==> config.mk <==
export PLATFORM = asap7
export DESIGN_NAME = rr_mux4_scheduler
export DESIGN_NICKNAME = d
export VERILOG_FILES = /design/src/rtl/rr_mux4_scheduler.sv
export SDC_FILE = /design/constraint.sdc
export NUM_CORES = 1
export LEC_CHECK = 0
export BUFFER_PORTS_ARGS = -buffer_cell BUFx3_ASAP7_75t_R
export CAP_MARGIN = 30
export CORE_MARGIN = 2.5
export CORE_UTILIZATION = 52
export CORNER = TC
export CTS_CLUSTER_SIZE = 30
export DETAILED_ROUTE_END_ITERATION = 12
export PLACE_DENSITY_LB_ADDON = 0.1
export SLEW_MARGIN = 20
export SYNTH_ARGS = -nofsm -noshare
export SYNTH_HDL_FRONTEND = slang
export SYNTH_SLANG_ARGS = --single-unit
==> constraint.sdc <==
# times in ps, capacitances in fF
create_clock -name clk -period 460 [get_ports clk]
set_clock_uncertainty 20 [all_clocks]
set_input_delay 46 -clock clk [delete_from_list [all_inputs] [get_ports clk]]
set_output_delay 46 -clock clk [all_outputs]
set_load 2 [all_outputs]
==> src/rtl/rr_mux4_scheduler.sv <==
// Round-robin 4-source scheduler feeding the 4:1 nibble mux through a registered valid/ready stage.
// Define RR_FIXED_PRIO_EN for fixed priority (channel 0 highest) with no rotating pointer.
module rr_mux4_scheduler_lane (
   input  logic req,
   input  logic is_sel,
   input  logic xfer,
   output logic elig,
   output logic grant
);
   // The source leaving on this edge is masked so it is never reloaded with a stale word.
   assign grant = is_sel & xfer;
   assign elig  = req & ~grant;
endmodule

module rr_mux4_scheduler #(
   parameter int W = 4
) (
   input  logic         clk,
   input  logic         rst,
   input  logic [3:0]   req,
   input  logic [W-1:0] a,
   input  logic [W-1:0] b,
   input  logic [W-1:0] c,
   input  logic [W-1:0] d,
   output logic [1:0]   sel,
   output logic [W-1:0] out_data,
   output logic         out_valid,
   input  logic         out_ready,
   output logic [3:0]   grant
);
   typedef enum logic {IDLE, HOLD} state_t;

   state_t              state;
   logic [3:0][W-1:0]   chan;
   logic [3:0]          sel_oh;
   logic [3:0]          elig;
   logic                xfer;
   logic [1:0]          base;
   logic [1:0]          cand;
   logic [1:0]          idx;
   logic                hit;

   assign chan   = {d, c, b, a};
   assign xfer   = out_valid & out_ready;
   assign sel_oh = 4'b0001 << sel;
   assign hit    = |elig;

   for (genvar i = 0; i < 4; i++) begin : g_lane
      rr_mux4_scheduler_lane u_lane (
         .req    (req[i]),
         .is_sel (sel_oh[i]),
         .xfer   (xfer),
         .elig   (elig[i]),
         .grant  (grant[i])
      );
   end

`ifdef RR_FIXED_PRIO_EN
   assign base = 2'd0;
`else
   logic [1:0] ptr;
   // On a transfer the scan starts from the pointer value being written this edge.
   assign base = xfer ? sel + 2'd1 : ptr;
`endif

   always_comb begin
      cand = '0;
      idx  = '0;
      for (int k = 3; k >= 0; k--) begin
         idx = base + 2'(k);
         if (elig[idx]) cand = idx;
      end
   end

   always_ff @(posedge clk) begin
      if (rst) begin
         state     <= IDLE;
         out_valid <= 1'b0;
         out_data  <= '0;
         sel       <= '0;
`ifndef RR_FIXED_PRIO_EN
         ptr       <= '0;
`endif
      end else begin
         case (state)
            IDLE: begin
               if (hit) begin
                  sel       <= cand;
                  out_data  <= chan[cand];
                  out_valid <= 1'b1;
                  state     <= HOLD;
               end
            end
            HOLD: begin
               if (out_ready) begin
`ifndef RR_FIXED_PRIO_EN
                  ptr <= sel + 2'd1;
`endif
                  if (hit) begin
                     sel      <= cand;
                     out_data <= chan[cand];
                  end else begin
                     out_valid <= 1'b0;
                     state     <= IDLE;
                  end
               end
            end
            default: begin
               state     <= IDLE;
               out_valid <= 1'b0;
            end
         endcase
      end
   end
endmodule
==> asap7_excerpts/config.mk <==
# Some lines of asap7/config.mk
# The design's config.mk overrides what is set with ?=.
export DONT_USE_CELLS          = *x1p*_ASAP7* *xp*_ASAP7*
export DONT_USE_CELLS          += SDF* ICG*
export MIN_ROUTING_LAYER       ?= M2
export MIN_CLK_ROUTING_LAYER   ?= M4
export MAX_ROUTING_LAYER       ?= M7
==> asap7_excerpts/tech.lef <==
# Some lines of asap7/lef/asap7_tech_1x_201209.lef
LAYER M2
  TYPE ROUTING ;
  DIRECTION HORIZONTAL ;
  WIDTH 0.018 ;
  PITCH 0.045 0.036 ;
END M2
LAYER M3
  TYPE ROUTING ;
  DIRECTION VERTICAL ;
  PITCH 0.036 ;
  WIDTH 0.018 ;
END M3
LAYER M4
  TYPE ROUTING ;
  DIRECTION HORIZONTAL ;
  PITCH 0.048 ;
  WIDTH 0.024 ;
END M4
LAYER M5
  TYPE ROUTING ;
  DIRECTION VERTICAL ;
  PITCH 0.048 ;
  WIDTH 0.024 ;
END M5
LAYER M6
  TYPE ROUTING ;
  DIRECTION HORIZONTAL ;
  PITCH 0.064 ;
  WIDTH 0.032 ;
END M6
LAYER M7
  TYPE ROUTING ;
  DIRECTION VERTICAL ;
  PITCH 0.064 ;
  WIDTH 0.032 ;
  TYPE ROUTING ;
  DIRECTION VERTICAL ;
END M7
# Some lines of asap7/lef/asap7sc7p5t_28_R_1x_220121a.lef
SITE asap7sc7p5t
  CLASS CORE ;
  SIZE 0.054 BY 0.270 ;
END asap7sc7p5t
==> asap7_excerpts/setRC.tcl <==
# Some lines of asap7/setRC.tcl
# kohm/um and fF/um, for estimates until the routed wires are extracted.
set_layer_rc -layer M2 -resistance 4.62311E-02 -capacitance 1.84542E-01
set_layer_rc -layer M3 -resistance 3.63251E-02 -capacitance 1.53955E-01
set_layer_rc -layer M4 -resistance 2.03083E-02 -capacitance 1.89434E-01
set_layer_rc -layer M5 -resistance 1.93005E-02 -capacitance 1.71593E-01
set_layer_rc -layer M6 -resistance 1.18619E-02 -capacitance 1.76146E-01
set_layer_rc -layer M7 -resistance 1.25311E-02 -capacitance 1.47030E-01
set_wire_rc -signal -resistance 3.23151E-02 -capacitance 1.73323E-01
set_wire_rc -clock -resistance 5.13971E-02 -capacitance 1.44549E-01
==> asap7_excerpts/cells.lib <==
/* Parts of the Liberty data used for synthesis and timing (excerpt, values as in the source).
   Cells: for some kinds of gate, the type with the most instances after synthesis of run 1. It also
   covers part of the worst setup path after synthesis of run 1. Some of that path's arcs have their
   delay table, with only the index points near the path's slews and loads. Where several tables fit
   an arc's edges, the slowest sets its delay; tables that set no delay on this path are left out.
   Units and nominal conditions, the same in each file, are given once. Other cells, attributes and
   tables are omitted. */
/* asap7/lib/NLDM/asap7sc7p5t_AO_RVT_TT_nldm_211120.lib.gz */
library (asap7sc7p5t_AO_RVT_TT_nldm_211120) {
  delay_model : table_lookup;
  capacitive_load_unit (1,ff);
  leakage_power_unit : "1pW";
  time_unit : "1ps";
  voltage_unit : "1V";
  nom_temperature : 25;
  nom_voltage : 0.7;
  operating_conditions (PVT_0P7V_25C) {
    process : 1;
    temperature : 25;
    voltage : 0.7;
  }
  lu_table_template (delay_template_7x7_x1) {
    variable_1 : input_net_transition;
    variable_2 : total_output_net_capacitance;
  }
  cell (AO21x1_ASAP7_75t_R) {
    area : 0.08748;
    leakage_power () {
      value : 121.333;
    }
    pin (Y) {
      direction : output;
      function : "(A1 * A2) + (B)";
      max_capacitance : 46.08;
    }
    pin (A1) {
      direction : input;
      capacitance : 0.556025;
    }
    pin (A2) {
      direction : input;
      capacitance : 0.57002;
    }
    pin (B) {
      direction : input;
      capacitance : 0.570737;
    }
  }
  cell (AO32x1_ASAP7_75t_R) {
    area : 0.11664;
    pin (Y) {
      direction : output;
      function : "(A1 * A2 * A3) + (B1 * B2)";
      max_capacitance : 46.08;
      timing () {
        related_pin : "A2";
        timing_sense : positive_unate;
        timing_type : combinational;
        when : "(A1 * A3 * B1 * !B2)";
        cell_fall (delay_template_7x7_x1) {
          index_1 ("5, 10");
          index_2 ("0.72, 1.44, 2.88");
          values ( \
            "27.9101, 31.3193, 37.0162", \
            "29.265, 32.6726, 38.382" \
          );
        }
      }
    }
    pin (A1) {
      direction : input;
      capacitance : 0.502399;
    }
    pin (A2) {
      direction : input;
      capacitance : 0.416872;
    }
    pin (A3) {
      direction : input;
      capacitance : 0.465327;
    }
    pin (B1) {
      direction : input;
      capacitance : 0.443051;
    }
    pin (B2) {
      direction : input;
      capacitance : 0.401133;
    }
  }
}
/* asap7/lib/NLDM/asap7sc7p5t_INVBUF_RVT_TT_nldm_220122.lib.gz */
library (asap7sc7p5t_INVBUF_RVT_TT_nldm_211120) {
  lu_table_template (delay_template_7x7_x1) {
    variable_1 : input_net_transition;
    variable_2 : total_output_net_capacitance;
  }
  cell (BUFx6f_ASAP7_75t_R) {
    area : 0.1458;
    pin (Y) {
      direction : output;
      function : "A";
      max_capacitance : 184.32;
      timing () {
        related_pin : "A";
        timing_sense : positive_unate;
        timing_type : combinational;
        cell_rise (delay_template_7x7_x1) {
          index_1 ("20, 40");
          index_2 ("5.76, 11.52");
          values ( \
            "22.1322, 26.3731", \
            "27.1907, 31.4782" \
          );
        }
      }
    }
    pin (A) {
      direction : input;
      capacitance : 1.20287;
    }
  }
  cell (INVx1_ASAP7_75t_R) {
    area : 0.04374;
    leakage_power () {
      value : 51.1588;
    }
    pin (Y) {
      direction : output;
      function : "!A";
      max_capacitance : 46.08;
    }
    pin (A) {
      direction : input;
      capacitance : 0.619928;
    }
  }
  cell (INVx6_ASAP7_75t_R) {
    area : 0.11664;
    pin (Y) {
      direction : output;
      function : "!A";
      max_capacitance : 368.64;
      timing () {
        related_pin : "A";
        timing_sense : negative_unate;
        timing_type : combinational;
        cell_fall (delay_template_7x7_x1) {
          index_1 ("10, 20, 40");
          index_2 ("5.76, 11.52");
          values ( \
            "8.46173, 11.5982", \
            "11.0052, 15.1071", \
            "14.5077, 20.0682" \
          );
        }
      }
    }
    pin (A) {
      direction : input;
      capacitance : 3.48244;
    }
  }
}
/* asap7/lib/NLDM/asap7sc7p5t_OA_RVT_TT_nldm_211120.lib.gz */
library (asap7sc7p5t_OA_RVT_TT_nldm_211120) {
  lu_table_template (delay_template_7x7_x1) {
    variable_1 : input_net_transition;
    variable_2 : total_output_net_capacitance;
  }
  cell (OA211x2_ASAP7_75t_R) {
    area : 0.11664;
    pin (Y) {
      direction : output;
      function : "(A1 * B * C) + (A2 * B * C)";
      max_capacitance : 92.16;
      timing () {
        related_pin : "C";
        timing_sense : positive_unate;
        timing_type : combinational;
        when : "(A1 * A2 * B)";
        cell_fall (delay_template_7x7_x1) {
          index_1 ("20, 40, 80");
          index_2 ("1.44, 2.88, 5.76");
          values ( \
            "42.104, 46.1781, 52.5883", \
            "49.774, 53.8421, 60.2916", \
            "64.0913, 68.2256, 74.6866" \
          );
        }
      }
    }
    pin (A1) {
      direction : input;
      capacitance : 0.488092;
    }
    pin (A2) {
      direction : input;
      capacitance : 0.516908;
    }
    pin (B) {
      direction : input;
      capacitance : 0.393812;
    }
    pin (C) {
      direction : input;
      capacitance : 0.404454;
    }
  }
}
/* asap7/lib/NLDM/asap7sc7p5t_SEQ_RVT_TT_nldm_220123.lib */
library (asap7sc7p5t_SEQ_RVT_TT_nldm_220123) {
  lu_table_template (delay_template_7x7) {
    variable_1 : input_net_transition;
    variable_2 : total_output_net_capacitance;
  }
  cell (DFFHQNx1_ASAP7_75t_R) {
    area : 0.2916;
    leakage_power () {
      value : 229.737;
    }
    pin (QN) {
      direction : output;
      function : "IQN";
      max_capacitance : 46.08;
      timing () {
        related_pin : "CLK";
        timing_sense : non_unate;
        timing_type : rising_edge;
        cell_rise (delay_template_7x7) {
          index_1 ("5, 10");
          index_2 ("0.72, 1.44, 2.88");
          values ( \
            "46.8856, 51.7585, 59.6949", \
            "48.6113, 53.4897, 61.4278" \
          );
        }
      }
    }
    pin (CLK) {
      direction : input;
      capacitance : 0.474736;
    }
    pin (D) {
      direction : input;
      capacitance : 0.558822;
    }
    ff (IQN,IQNN) {
      clocked_on : "CLK";
      next_state : "!D";
    }
  }
}
/* asap7/lib/NLDM/asap7sc7p5t_SIMPLE_RVT_TT_nldm_211120.lib.gz */
library (asap7sc7p5t_SIMPLE_RVT_TT_nldm_211120) {
  lu_table_template (delay_template_7x7_x1) {
    variable_1 : input_net_transition;
    variable_2 : total_output_net_capacitance;
  }
  cell (AND2x2_ASAP7_75t_R) {
    area : 0.08748;
    leakage_power () {
      value : 149.786;
    }
    pin (Y) {
      direction : output;
      function : "(A * B)";
      max_capacitance : 92.16;
    }
    pin (A) {
      direction : input;
      capacitance : 0.483326;
    }
    pin (B) {
      direction : input;
      capacitance : 0.526322;
    }
  }
  cell (AND2x4_ASAP7_75t_R) {
    area : 0.1458;
    pin (Y) {
      direction : output;
      function : "(A * B)";
      max_capacitance : 184.32;
      timing () {
        related_pin : "B";
        timing_sense : positive_unate;
        timing_type : combinational;
        cell_fall (delay_template_7x7_x1) {
          index_1 ("10, 20");
          index_2 ("2.88, 5.76");
          values ( \
            "19.9531, 23.0185", \
            "23.5853, 26.6441" \
          );
        }
      }
    }
    pin (A) {
      direction : input;
      capacitance : 1.02282;
    }
    pin (B) {
      direction : input;
      capacitance : 0.986417;
    }
  }
  cell (OR3x1_ASAP7_75t_R) {
    area : 0.08748;
    pin (Y) {
      direction : output;
      function : "(A) + (B) + (C)";
      max_capacitance : 46.08;
      timing () {
        related_pin : "C";
        timing_sense : positive_unate;
        timing_type : combinational;
        cell_fall (delay_template_7x7_x1) {
          index_1 ("5, 10");
          index_2 ("0.72, 1.44");
          values ( \
            "27.9606, 31.5357", \
            "29.074, 32.6708" \
          );
        }
      }
    }
    pin (A) {
      direction : input;
      capacitance : 0.591509;
    }
    pin (B) {
      direction : input;
      capacitance : 0.553062;
    }
    pin (C) {
      direction : input;
      capacitance : 0.553348;
    }
  }
}
=== Yosys cells after proc, flatten, opt, wreduce, memory -nomap -nowiden ===
Cells that the tools add are included.

* Bitwise logic cells: 14
* Reductions and logical operators: 3
* Equal/unequal tests: 3
* Shift operators: 1
* $add $sub $neg: 4
* Magnitude comparators: 5
* Muxes and demuxes: 28

{| class="wikitable"
|+ Operator list
! cell !! count
|-
| less-than comparator 2 x 3 -> 1 bit, second input constant || 5
|-
| 2-to-1 mux 2 bit || 7
|-
| 2-to-1 mux 4 bit || 3
|-
| bitwise AND 1 bit || 9
|-
| 2-to-1 mux 1 bit || 9
|-
| binary-select mux 1 bit (select 2 bit) || 4
|-
| binary-select mux 4 bit (select 2 bit) || 1
|-
| one-hot mux 4 bit (2 select lines) || 1
|-
| != test 2 bit, second input constant || 3
|-
| NOT 1 bit || 5
|-
| adder 2 x 1 -> 2 bit, second input constant || 2
|-
| adder 2 bit, second input constant || 2
|-
| one-hot mux 1 bit (2 select lines) || 2
|-
| one-hot mux 2 bit (2 select lines) || 1
|-
| OR reduction 4 bit || 1
|-
| << shifter 1 x 2 -> 4 bit, first input constant || 1
|-
| AND reduction 3 bit || 1
|-
| AND reduction 2 bit || 1
|}

* Input bits: 23
* Register bits: 10
* Output and inout bits: 11

=== Depth between registers and ports, before layout ===
Gate-level depths: netlist of run 1.

* Depth after elaboration: 15
* Depth in mapped cells: 10
* Depth with buffers taken out: 8

=== By module ===
A second synthesis of run 1 with hierarchy kept.

* Cell total of the unflattened synthesis: 112
* Area, all modules: 13.064 µm²

{| class="wikitable"
|+ By module, submodules not included
! module !! sequential area each (µm²) !! times used !! area an instance (µm²) !! cells an instance
|-
| rr_mux4_scheduler || 2.916 || 1 || 11.722 || 100
|-
| rr_mux4_scheduler_lane || 0.000 || 4 || 0.335 || 3
|}

=== Worst setup path after synthesis of run 1 ===
No wires, ideal clock.

* Path kind: reg2reg
* Start point: reg sel[1]
* End point: reg out_data[2]
* Cell stages (with the launch flop): 11
* Setup time: 6.3 ps
* Period minus slack after synthesis: 356.7 ps
* Buffers on the path: 2
* Setup slack: 103.3 ps
* Arrival time: 330.3 ps
* Path through: DFFHQNx1 -> BUFx6f -> INVx6 -> OR4x1 -> OA211x2 -> OA22x2 -> AO221x1 -> BUFx6f -> AND2x4 -> OR3x1 -> AO32x1

* Cells in the longest elaborated chain, start to end: 15

{| class="wikitable"
|+ RTL lines
! element !! RTL line !! source
|-
| start, declared || 25 || <nowiki>output logic [1:0] sel,</nowiki>
|-
| start signal, assigned || 88 || <nowiki>sel <= cand;</nowiki>
|-
| start signal, assigned || 100 || <nowiki>sel <= cand;</nowiki>
|-
| parallel branches: the longest is 12 deep, another holds adder 2 x 1 -> 2 bit || -- ||
|-
| 2-to-1 mux 4 bit (*) || 87, 99 ||
|-
| 2-to-1 mux 4 bit || 95 || <nowiki>if (out_ready) begin</nowiki>
|-
| one-hot mux 4 bit (2 select lines) (*) || 85 || <nowiki>case (state)</nowiki>
|-
| end signal, assigned || 89 || <nowiki>out_data <= chan[cand];</nowiki>
|-
| end signal, assigned || 101 || <nowiki>out_data <= chan[cand];</nowiki>
|-
| end, declared || 26 || <nowiki>output logic [W-1:0] out_data,</nowiki>
|}

Mark *: on every way between the ends. The select of a mux whose other input is x is not followed.
A chain may end at the register's enable or synchronous reset.

=== Final worst setup path of run 1 ===
Ends and elaborated chain as after synthesis.

=== The excerpt's cells in the synthesized netlist of run 1 ===
{| class="wikitable"
|+ Instances and area
! library cell !! count !! total area (µm²)
|-
| AND2x2 || 14 || 1.225
|-
| INVx1 || 13 || 0.569
|-
| AO21x1 || 12 || 1.050
|-
| DFFHQNx1 || 10 || 2.916
|-
| OA211x2 || 6 || 0.700
|-
| BUFx6f || 3 || 0.437
|-
| OR3x1 || 3 || 0.262
|-
| AND2x4 || 1 || 0.146
|-
| AO32x1 || 1 || 0.117
|-
| INVx6 || 1 || 0.117
|-
| other types (20) || 62 || 6.692
|-
| total || 126 || 14.230
|}

=== Worst setup path after synthesis of run 1, arc by arc ===
No wires, ideal clock.

* Path kind: reg2reg
* Clock arrival at the launching flip-flop: 0.0 ps

{| class="wikitable"
|+ Arcs
! library cell !! pins !! edges !! input transition (ps) !! load capacitance (fF) !! arc delay (ps) !! arrival at the output (ps)
|-
| DFFHQNx1 || CLK->QN || rise->rise || 0.0 || 1.20 || 48.4 || 48.4
|-
| BUFx6f || A->Y || rise->rise || 22.5 || 8.12 || 24.5 || 72.9
|-
| INVx6 || A->Y || rise->fall || 16.4 || 4.18 || 9.1 || 82.0
|-
| OR4x1 || D->Y || fall->fall || 9.1 || 2.65 || 47.1 || 129.1
|-
| OA211x2 || C->Y || fall->fall || 27.6 || 0.50 || 42.4 || 171.5
|-
| OA22x2 || B1->Y || fall->fall || 12.4 || 1.35 || 27.8 || 199.3
|-
| AO221x1 || C->Y || fall->fall || 11.8 || 1.20 || 33.4 || 232.7
|-
| BUFx6f || A->Y || fall->fall || 15.5 || 8.27 || 23.5 || 256.2
|-
| AND2x4 || B->Y || fall->fall || 14.1 || 0.55 || 19.0 || 275.2
|-
| OR3x1 || C->Y || fall->fall || 6.0 || 0.41 || 26.7 || 301.8
|-
| AO32x1 || A2->Y || fall->fall || 10.0 || 0.56 || 28.5 || 330.3
|}

* Arrival time: 330.3 ps
* Data required time: 433.7 ps
* Setup slack: 103.3 ps

==> results of run 1 <==
[registers in the layout (all words and copies together), names as in the netlist]
signal,cells
state,1
out_data,4
out_valid,1
sel,2
ptr,2
[logic make-up after synthesis]
group | synth area share, %
xor+xnor | 1.23
buf+inv | 12.6
simple gates | 30.5
compound gates | 35.1
flops | 20.5
[metrics by stage]
step	util, %	hold slack (ps)	setup WS, ps
detailed placement	68.6	40.3	75.7
floorplan	-	36.5	103
finish	70.0	2.23	72.3
global placement	68.6	40.6	79.4
CTS	70.0	2.29	72.1
global route	70.0	2.32	61.7
[critical path: stages, from the launching register on]
cell	delay, ps
DFFHQNx1	92
INVx6	17
OR4x1	52
OA211x2	45
OA22x2	29
AO221x1	39
BUFx3	31
NAND2x1	17
NAND3x1	11
AO32x1	28
[power by group through the flow]
stage | combinational (mW) | sequential (mW) | clock (mW)
3_3_place_gp | 0.0510 | 0.0350 | 0
5_1_grt | 0.0538 | 0.0344 | 0.0208
3_5_place_dp | 0.0514 | 0.0351 | 0
2_1_floorplan | 0.0423 | 0.0334 | 0
6_report | 0.0511 | 0.0342 | 0.0198
4_1_cts | 0.0515 | 0.0342 | 0.0199
[synth_stat cells]
master	number
INVx3	2
AND4x1	1
AND2x4	1
OA211x2	6
AOI22x1	1
AO32x1	1
BUFx3	1
AOI221x1	4
XNOR2x1	1
AO21x1	12
OAI21x1	1
DFFHQNx1	10
NAND2x1	9
INVx1	13
NAND3x1	1
BUFx6f	3
BUFx2	6
OA22x2	1
OR4x1	4
AO221x1	2
AOI21x1	8
AOI211x1	1
OR2x2	4
NOR2x1	7
INVx6	1
OA21x2	5
AND3x1	2
OR3x1	3
AND4x2	1
AND2x2	14
[final cells by class]
class                      instances  area share (%)
sequential                        10            16.5
multi-input combinational         90            54.0
clock buffer                       4            1.90
timing repair buffer              34            16.9
inverter                          16            4.71
tap                               36            5.96
[worst max path at each step]
stage                               end  cells after the start  slack, ps
3_5_place_dp   out_data[2]$_SDFFE_PP0P_                      8         76
6_report       out_data[2]$_SDFFE_PP0P_                      9         72
2_1_floorplan  out_data[2]$_SDFFE_PP0P_                     10        103
4_1_cts        out_data[2]$_SDFFE_PP0P_                      9         72
5_1_grt        out_data[2]$_SDFFE_PP0P_                      9         62
3_3_place_gp   out_data[2]$_SDFFE_PP0P_                      8         79
[routing by layer]
metal	vias to the layer above	routed length (um)	share of wire, %	global-route usage (%)
M6	0	0	0	0
M3	71	151	44	7.68
M5	0	38	11	2.92
M4	34	34	9.8	1.54
M7	-	0	0	0
M2	601	122	35	7.97
M1	489	-	-	-
[cell usage in the layout (no fill, tap or decap), drive strengths merged]
master	count
BUF	38
INV	16
AND2	15
AO21	12
DFFHQN	10
NAND2	9
AOI21	8
NOR2	7
OA211	6
OA21	5
OR4	4
OR2	4
AOI221	4
OR3	3
AND3	2
AO221	2
AND4	2
XNOR2	1
OAI21	1
AOI22	1
OA22	1
AOI211	1
NAND3	1
AO32	1
==> impl_results.md, run 1 <==
- Outcome: finished clean
- Final Total Pwr: 0.105 mW
- Share of layout cells above drive strength 1: 47.4%
- Violation count after the first detailed-routing iteration: 30
- Net load switching power: 0.0382 mW
- IR drop worst, VDD: 3.25 mV
- Final weighted congestion in routability-driven placement: 0.501
- Final-report max-slew violation count: 0
- I/O pin cnt: 34
- Std cell rows: 18
- Cell types occupying the most area after synthesis: DFFHQNx1 20%, AND2x2 8.6%, AO21x1 7.4%
- Die Area: 105 um2
- Normalized max-slew margin: 70.4%
- Distinct cell type count after synthesis: 30
- Classification of the worst setup path: reg -> reg
- Remaining global-route overflow: 0
- Number of iterations in the first detailed-routing pass: 2
- Cell area after layout: 17.6 um2
- Logic gate share of total power: about half
- Static power due to leakage: 14.6 nW
- Buffers inserted during post-CTS setup optimization: 0
- Placed insts: ~190
- Vias: 1195
- Measured slew at the worst slew-check pin: 94.6 ps
- Avg Vias per Cell: 6.29
- Number of buffers on the longest clock path: 2
- Origin of the worst min-delay path: rst
- Clk sinks: 10
- Cell area after synthesis: 14.2 um2
- Detailed Route WL: 346 um
- Number of endpoints failing setup at the final stage: 0
- Placed Instance Area: 17.3 um2
- Total count of hold-check failures in the final report: 0
- Path type of the worst min-delay path: in -> reg
- Endpoint required time on the critical path: 475 ps
- MaxCap Viol Count: 0
- Worst setup path startpoint: sel[1]$_SDFFE_PP0P_
- Sum of net half-perimeters after detailed placement: 306 um
- Clock-pin slew on the worst setup and hold paths: about 22 ps
- Std-Cell Core Area: 25.2 um2
- Pwr/cell area: 5960 nW/um2
- Beginning of the worst register-to-register path: sel[1]$_SDFFE_PP0P_
- Resize count post-CTS: 0
- Worst Path Max Fanout: 7
- Root Buffer Master: BUFx2
- Setup repair after global routing missed its margin: false
- Clock power frac: 18.8%
- Critical path arrival: 402 ps
- Global routing usage summed across all routing layers: 4.10%
- Vertical extent of the die: 10.2 um
- Sequential cell area in the final layout: 2.92 um2
- Total negative slack for setup checks: 0 ps
- Detailed-route DRC error count: 0
- Final net count: 178
- Synthesis-to-layout area growth: 23.9%
- Detailed-route wire length per cell: roughly 1.8 um
- Number of buffers inserted by hold repair at cts: 0
- Startpoint type of the worst setup path: register
- Maximum frequency from static timing analysis: about 2600 MHz
- Flop and latch count out of synthesis: 10
- Destination of the worst register-to-register timing path: out_data[2]$_SDFFE_PP0P_
- Number of nets produced by synthesis: roughly 150
- Setup slack of the most critical reg-to-reg path: 72 ps
- Number of buffers inserted by port buffering: 33
- Source-to-sink clock delay at the later pin of the worst-skew pair: 40 ps
- Capture endpoint of the worst hold path: ptr[1]$_SDFFE_PP0P_
- Vias in the first global route: approximately 1.2k
- Time the final worst path needs with I/O delays and setup: 388 ps
- Yosys top cell by area: DFFHQNx1
- Maximum number of pins on one net before global-route repair: 10
- Ant diodes: 0
- CP endpoint kind: register
- Filler instances: 167
- Number of nets with antenna violations after routing: 0
- Clock buffers created by TritonCTS: 3
- Internal power: 0.0668 mW
- Deepest level of the CTS H-tree: 1
- Post-synthesis instance total: around 130
- Starting density of the core: between 50% and 60%
- CTS tree: built
- Period utilisation layout: 84.3%
- Final cell count without fillers: 190
- Mean cell area of the mapped netlist: 0.113 um2
- Worst r2r path cells: 9
- Number of warnings printed during yosys synthesis: 1
- Sequential element share of the synthesized area: about a fifth
- Multi-input combinational cell area: 9.52 um2
- Share of Yosys cell area claimed by the top area cell type: approximately a fifth
- Proportion of total power due to net switching: between 30% and 40%
- Global-route wire length before repair: about 550 um
- Hold depth: 2
- Seq pwr share: approximately a third
- Chip Width: 10.2 um
(Power assumes the default switching activity.)
==> run 2, diff against run 1 <==
- ABC_AREA: unset -> 1
- CORE_UTILIZATION: 52 -> 54
- clock period: 460 -> 370 ps (I/O delays scaled with it)
==> run 2 against run 1 <==
  * Design area rose by 34%
  * Synthesized area up 25%
  * Flip-flop and latch count is the same
  * Non-clock buffer count grew 20
  * Global-route usage grew 0.19 points
  * Via count grew 25%
  * Largest power group unchanged
  * Largest cell class unchanged
==> impl_results.md, run 2 <==
- Outcome: finished clean
- Clk sinks: 10
- Most flop-heavy register: out_data
- Period utilisation layout: approximately 100%
- Maximum number of pins on one net before global-route repair: 11
- Avg Vias per Cell: approximately 6
- Setup slack of the most critical reg-to-reg path: 2 ps
- Number of nets with antenna violations after routing: 0
- Leading cell type in the layout, fill and taps excluded: BUFx3
- Clock-pin slew on the worst setup and hold paths: 21 ps
- Fraction of synthesis flops using an asynchronous set or reset pin: 0%
- M2 routing resource usage after global routing: 8.39%
- Detailed-route wire length per cell: 1.61 um
- Share of Yosys cell area claimed by the top area cell type: 16.4%
- Vias: 1492
- Synthesis-to-layout area growth: 32.8%
- Flip-flop count of the largest register, all copies and words added: 4
- I/O pin cnt: 34
- Yosys top cell by area: DFFHQNx1
- Pwr/cell area: between 7000 and 8000 nW/um2
- Final net count: 237
- Flop and latch count out of synthesis: 10
- MaxCap Viol Count: 0
- Routing layer with the top usage in global route: M2
- Die Area: 115 um2
- Cell area after synthesis: 17.8 um2
- Post-synthesis instance total: around 160
- Distinct cell type count after synthesis: 23
- CP endpoint kind: register
- Violation count after the first detailed-routing iteration: 0
- Endpoint required time on the critical path: between 300 and 400 ps
- Number of iterations in the first detailed-routing pass: 1
- Source-to-sink clock delay at the later pin of the worst-skew pair: slightly above 40 ps
- Remaining global-route overflow: 0
- Cell area after layout: 23.6 um2
- Most common flop cell mapped by yosys: DFFHQNx1
- Hold depth: 3
- Classification of the worst setup path: reg -> reg
- M4 demand-to-capacity share in global routing: 3.26%
- Worst Path Max Fanout: 5
- Static power due to leakage: 19.9 nW
- Std cell rows: 20
- Startpoint type of the worst setup path: register
- Path type of the worst min-delay path: in -> reg
- Final core utilization: 77.0%
- Worst r2r path cells: 13
- Share of layout cells above drive strength 1: about 45%
- Critical path arrival: roughly 380 ps
- Measured slew at the worst slew-check pin: 57.8 ps
- Time the final worst path needs with I/O delays and setup: 368 ps
- Cell types occupying the most area after synthesis: DFFHQNx1 16%, OAI21x1 14%, AOI21x1 12%
- Detailed-route DRC error count: 0
- Number of endpoints failing setup at the final stage: 0
- Starting density of the core: 58.0%
- Global Route M3 Usage: 7.95%
- Global-route wire length before repair: between 600 and 700 um
- Destination of the worst register-to-register timing path: out_data[2]$_SDFFE_PP0P_
- Total count of hold-check failures in the final report: 0
- Global routing usage summed across all routing layers: 4.29%
- Capture endpoint of the worst hold path: out_data[0]$_SDFFE_PP0P_
- Most common cell in the synthesized netlist: INVx1
- Chip Width: 10.7 um
- Filler instances: 184
- Beginning of the worst register-to-register path: out_valid$_SDFFE_PP0P_
- Final weighted congestion in routability-driven placement: 0.493
- Leading cell types in the layout, fill and taps excluded: 50 x BUFx3, 22 x INVx1, 21 x NOR2x1, 21 x OAI21x1, 19 x AOI21x1
- Vertical extent of the die: 10.7 um
- Placed Instance Area: ~22 um2
- CTS tree: built
- Final-report max-slew violation count: 0
- Number of buffers on the longest clock path: 2
- Final Total Pwr: 0.185 mW
- Deepest level of the CTS H-tree: 1
- Number of warnings printed during yosys synthesis: 1
- IR drop worst, VDD: 3.50 mV
- Std-Cell Core Area: around 31 um2
- Clock buffers created by TritonCTS: 3
- Sequential element share of the synthesized area: 16.4%
- Vias in the first global route: 1367
- Maximum frequency from static timing analysis: about 2700 MHz
- Mean cell area of the mapped netlist: roughly 0.11 um2
- Origin of the worst min-delay path: a[0]
- Normalized max-slew margin: 82.0%
- Ant diodes: 0
- Setup repair after global routing missed its margin: true
- Number of nets produced by synthesis: between 150 and 200
- Detailed Route WL: slightly above 400 um
- Largest registers: out_data (4), ptr (2), sel (2)
- Root Buffer Master: BUFx2
- Post-synth top cells: 23 x INVx1, 21 x OAI21x1, 20 x NOR2x1, 19 x AOI21x1, 15 x NAND2x1
- Sum of net half-perimeters after detailed placement: 354 um
- Number of buffers inserted by port buffering: 33
[run 2: cell count changes in the layout (fill, tap and decap cells not counted), moves of 5 or more]
cell / previous run / this run
AND2x2: 14 / 7
AO21x1: 12 / 6
AOI21x1: 8 / 19
BUFx3: 34 / 50
INVx1: 13 / 22
NAND2x1: 9 / 14
NOR2x1: 7 / 21
NOR2x2: 0 / 6
OAI21x1: 1 / 21
[run 2: area by class of cell]
class | instances | area, um2 | share of cell area [%]
clock buffers | 4 | 0.335 | 1.42
flip-flops and latches | 10 | 2.93 | 12.4
multi-input cells | 119 | 13.0 | 55.1
inverters | 26 | 1.27 | 5.38
well taps | 40 | 1.17 | 4.94
repair buffers | 54 | 4.88 | 20.7
[run 2: report_power, final]
part / switching (mW) / total [mW] / internal [mW] / leakage (nW)
logic: 0.0652 / 0.118 / 0.0527 / 17.2
clock network: 0.0114 / 0.0246 / 0.0132 / 0.341
registers: 0.00352 / 0.0423 / 0.0388 / 2.33
[run 2: kinds of logic after synthesis]
group / Yosys count / synth area share [%]
buffers and inverters: 33 / 11.2
xor gates and xnor gates: 3 / 2.71
and+or+nand+nor: 55 / 30.9
DFF: 10 / 16.4
AOI/OAI and AO/OA: 60 / 38.8
[run 2: worst max-delay path: stages, from the launching register on]
cell and delay, ps:
DFFHQNx2 82, INVx6 18, AOI21x1 13, AOI21x1 28, BUFx3 30, AOI21x1 17, NOR2x2 19, OAI21x1 17
AOI21x1 27, BUFx3 30, OAI21x1 12, AOI21x1 14, NOR2x1 16, AOI21x1 13
[run 2: metrics by stage]
step                instances  setup TNS [ps]  setup slack, ps  hold slack [ps]
floorplan                 161           -95.0            -31.7             26.2
global placement          241               0             5.31             44.2
detailed placement        241          -0.334           -0.334             44.2
CTS                       246               0             1.44             4.59
global route              253           -32.5            -9.83             2.24
finish                    253               0             1.75             2.43
[run 2: what timing repair did]
action / in CTS / in global routing
setup endpoints to repair: 0 / 4
setup buffers: 0 / 6
hold buffers: 1 / 0
resized for setup: 0 / 1
endpoints found under the hold margin: 2 / 0
[run 2: worst max path at each step]
stage,from,to,slack (ps)
after floorplan,out_valid$_SDFFE_PP0P_,out_data[0]$_SDFFE_PP0P_,-32
after global placement,sel[0]$_SDFFE_PP0P_,out_data[2]$_SDFFE_PP0P_,5
after detailed placement,sel[0]$_SDFFE_PP0P_,out_data[2]$_SDFFE_PP0P_,-0.3
after CTS,sel[0]$_SDFFE_PP0P_,out_data[1]$_SDFFE_PP0P_,1
after global routing,out_valid$_SDFFE_PP0P_,out_data[2]$_SDFFE_PP0P_,-10
final,out_valid$_SDFFE_PP0P_,out_data[2]$_SDFFE_PP0P_,2
[run 2: layer usage]
layer  part of all wire, %  vias to the layer above  wire, um
M7                       0                        -         0
M6                       0                        0         0
M5                     3.7                        0        15
M4                      17                       12        69
M3                      45                       92       184
M2                      34                      764       137
M1                       -                      624         -
==> run 3, diff against run 2 <==
- CORE_MARGIN: 2.5 -> 2
==> run 3 against run 2 <==
  * The flow now finishes with violations (negative setup slack)
  * First-iteration DRC count up 15
  * Register-to-register slack worse by 3 ps
  * Count of clock-buffer cells in the layout unchanged
  * Highest routed layer unchanged
==> impl_results.md, run 3 (synthesis gave the netlist of run 2 again) <==
- Global routing usage summed across all routing layers: under 10%
- Path type of the worst min-delay path: in -> reg
- Worst r2r path cells: 12
- Detailed-route DRC error count: 0
- Share of layout cells above drive strength 1: 43.8%
- Static power due to leakage: 19.2 nW
- Most flop-heavy register: out_data
- WP buf/inv: 3
- Filler instances: ~180
- Vias in the first global route: 1438
- Maximum frequency from static timing analysis: 2690 MHz
- Destination of the worst register-to-register timing path: out_data[0]$_SDFFE_PP0P_
- IR drop worst, VDD: 3.93 mV
- Setup slack of the most critical reg-to-reg path: -1 ps
- Crit-path leading delay family: compound AO/OA/AOI/OAI gates
- Critical path arrival: around 390 ps
- Maximum number of pins on one net before global-route repair: 11
- Number of endpoints failing setup at the final stage: 3
- Largest registers: out_data (4), ptr (2), sel (2)
- Root Buffer Master: BUFx2
- Sum of net half-perimeters after detailed placement: around 330 um
- Time the final worst path needs with I/O delays and setup: about 370 ps
- Delay of the slowest critical-path stage: roughly 83 ps
- Detailed Route WL: 373 um
- Cell with the biggest individual delay on the critical path: DFFHQNx2
- Violations in the final reports: negative setup slack
- I/O pin cnt: 34
- Most frequent cell on the critical path: AOI21x1
- Pre-CTS WS: -1.59 ps
- Source-to-sink clock delay at the later pin of the worst-skew pair: 41 ps
- Origin of the worst min-delay path: a[1]
- Synthesis-to-layout area growth: 30.1%
- Vertical extent of the die: 9.73 um
- Remaining global-route overflow: 0
- Die Area: 94.8 um2
- Final weighted congestion in routability-driven placement: 0.487
- Leading cell types in the layout, fill and taps excluded: 47 x BUFx3, 22 x INVx1, 21 x OAI21x1
- Number of nets with antenna violations after routing: 0
- Clk sinks: 10
- Global-route wire length before repair: 616 um
- Vias: 1437
- Std-Cell Core Area: 30.6 um2
- Final-report max-slew violation count: 0
- Violation count after the first detailed-routing iteration: 15
- Number of buffers on the longest clock path: 2
- Setup repair after global routing missed its margin: true
- Measured slew at the worst slew-check pin: 60.8 ps
- Detailed-route wire length per cell: about 1.5 um
- CP endpoint kind: register
- Setup ws final: -1.20 ps
- Normalized max-slew margin: 81.0%
- Beginning of the worst register-to-register path: out_valid$_SDFFE_PP0P_
- Clock buffers created by TritonCTS: 3
- Chip Width: 9.73 um
- Sequential cell area in the final layout: 2.93 um2
- MaxCap Viol Count: 0
- Capture endpoint of the worst hold path: out_data[1]$_SDFFE_PP0P_
- Pwr/cell area: around 8000 nW/um2
- Leading cell type in the layout, fill and taps excluded: BUFx3
- Deepest level of the CTS H-tree: 1
- Starting density of the core: 58.0%
- Number of iterations in the first detailed-routing pass: 2
- Final net count: 232
- Classification of the worst setup path: reg -> reg
- Std cell rows: 20
- Outcome: finished, violations left
- Placed insts: around 240
- Worst Path Max Fanout: 6
- Final cell count without fillers: 248
- CTS tree: built
- Worst path cell trace: INVx6 -> AOI21x1 -> AOI21x1 -> INVx1 -> AOI21x1 -> NOR2x2 -> OAI21x1 -> AOI21x1 -> BUFx3 -> OA21x2 -> AOI211x1 -> NOR2x2
- Startpoint type of the worst setup path: register
- Worst setup path startpoint: out_valid$_SDFFE_PP0P_
- Flip-flop count of the largest register, all copies and words added: 4
- Period utilisation layout: 100%
- Clock-pin slew on the worst setup and hold paths: 22 ps
- Avg Vias per Cell: 5.79
- Ant diodes: 0
- Number of buffers inserted by port buffering: 33
- Total count of hold-check failures in the final report: 0
- Multi-input combinational cell area: 12.9 um2
- Endpoint required time on the critical path: 385 ps
- Hold depth: 3
[run 3: cell types whose count changed in the layout (fill, tap and decap cells not counted), sizes merged]
cell / delta
BUF: -4
NOR2: -1
[run 3: layout make-up]
| type | instances | share of cell area, % |
|---|---|---|
| tap | 40 | 5.05 |
| timing repair buffer | 50 | 19.4 |
| clock buffer | 4 | 1.45 |
| inverter | 26 | 5.49 |
| multi-input combinational | 118 | 55.9 |
| sequential | 10 | 12.7 |
[run 3: worst max-delay path by stage]
stage / to / slack, ps / depth (start not counted)
finish: out_data[0]$_SDFFE_PP0P_ / -1 / 12
global route: out_data[1]$_SDFFE_PP0P_ / -15 / 12
CTS: out_data[0]$_SDFFE_PP0P_ / -0.5 / 12
detailed placement: out_data[0]$_SDFFE_PP0P_ / -2 / 12
global placement: out_data[0]$_SDFFE_PP0P_ / 4 / 12
floorplan: out_data[0]$_SDFFE_PP0P_ / -32 / 12
[run 3: where the power goes]
group	total (mW)	internal, mW	switching [mW]
Combinational	0.113	0.0494	0.0632
Clock	0.0250	0.0132	0.0118
Sequential	0.0424	0.0388	0.00360
[run 3: per-stage QoR]
stage                     area (um2)  TNS (ps)  util, %  hold WS [ps]  total power, mW
after floorplan                 17.8     -95.0        -          26.2            0.127
after global placement          22.5         0     73.3          45.2            0.153
after detailed placement        22.5     -4.66     73.3          44.9            0.155
after CTS                       22.9    -0.603     75.0          5.34            0.180
after global routing            23.1     -59.2     75.4          4.45            0.187
final                           23.1     -1.91     75.4          6.01            0.180
[run 3: tightest hold or removal path, cell delays in order]
cell      delay [ps]
BUFx3             14
AOI211x1          18
NOR2x2            12
[run 3: repair_timing]
item,4_1_cts,5_1_grt
endpoints found under the setup margin,3,6
setup buffers,1,1
resized for setup,0,1
hold buffers,1,0
pin swaps,1,0
endpoints found under the hold margin,2,0
[run 3: per-layer routing]
layer / vias up / GRT usage (%) / wire [um] / part of all wire (%)
M1: 613 / - / - / -
M2: 740 / 9.70 / 140 / 38
M3: 70 / 9.21 / 175 / 47
M4: 14 / 2.41 / 39 / 10
M5: 0 / 1.90 / 16 / 4.3
M6: 0 / 0 / 0 / 0
M7: - / 0 / 0 / 0
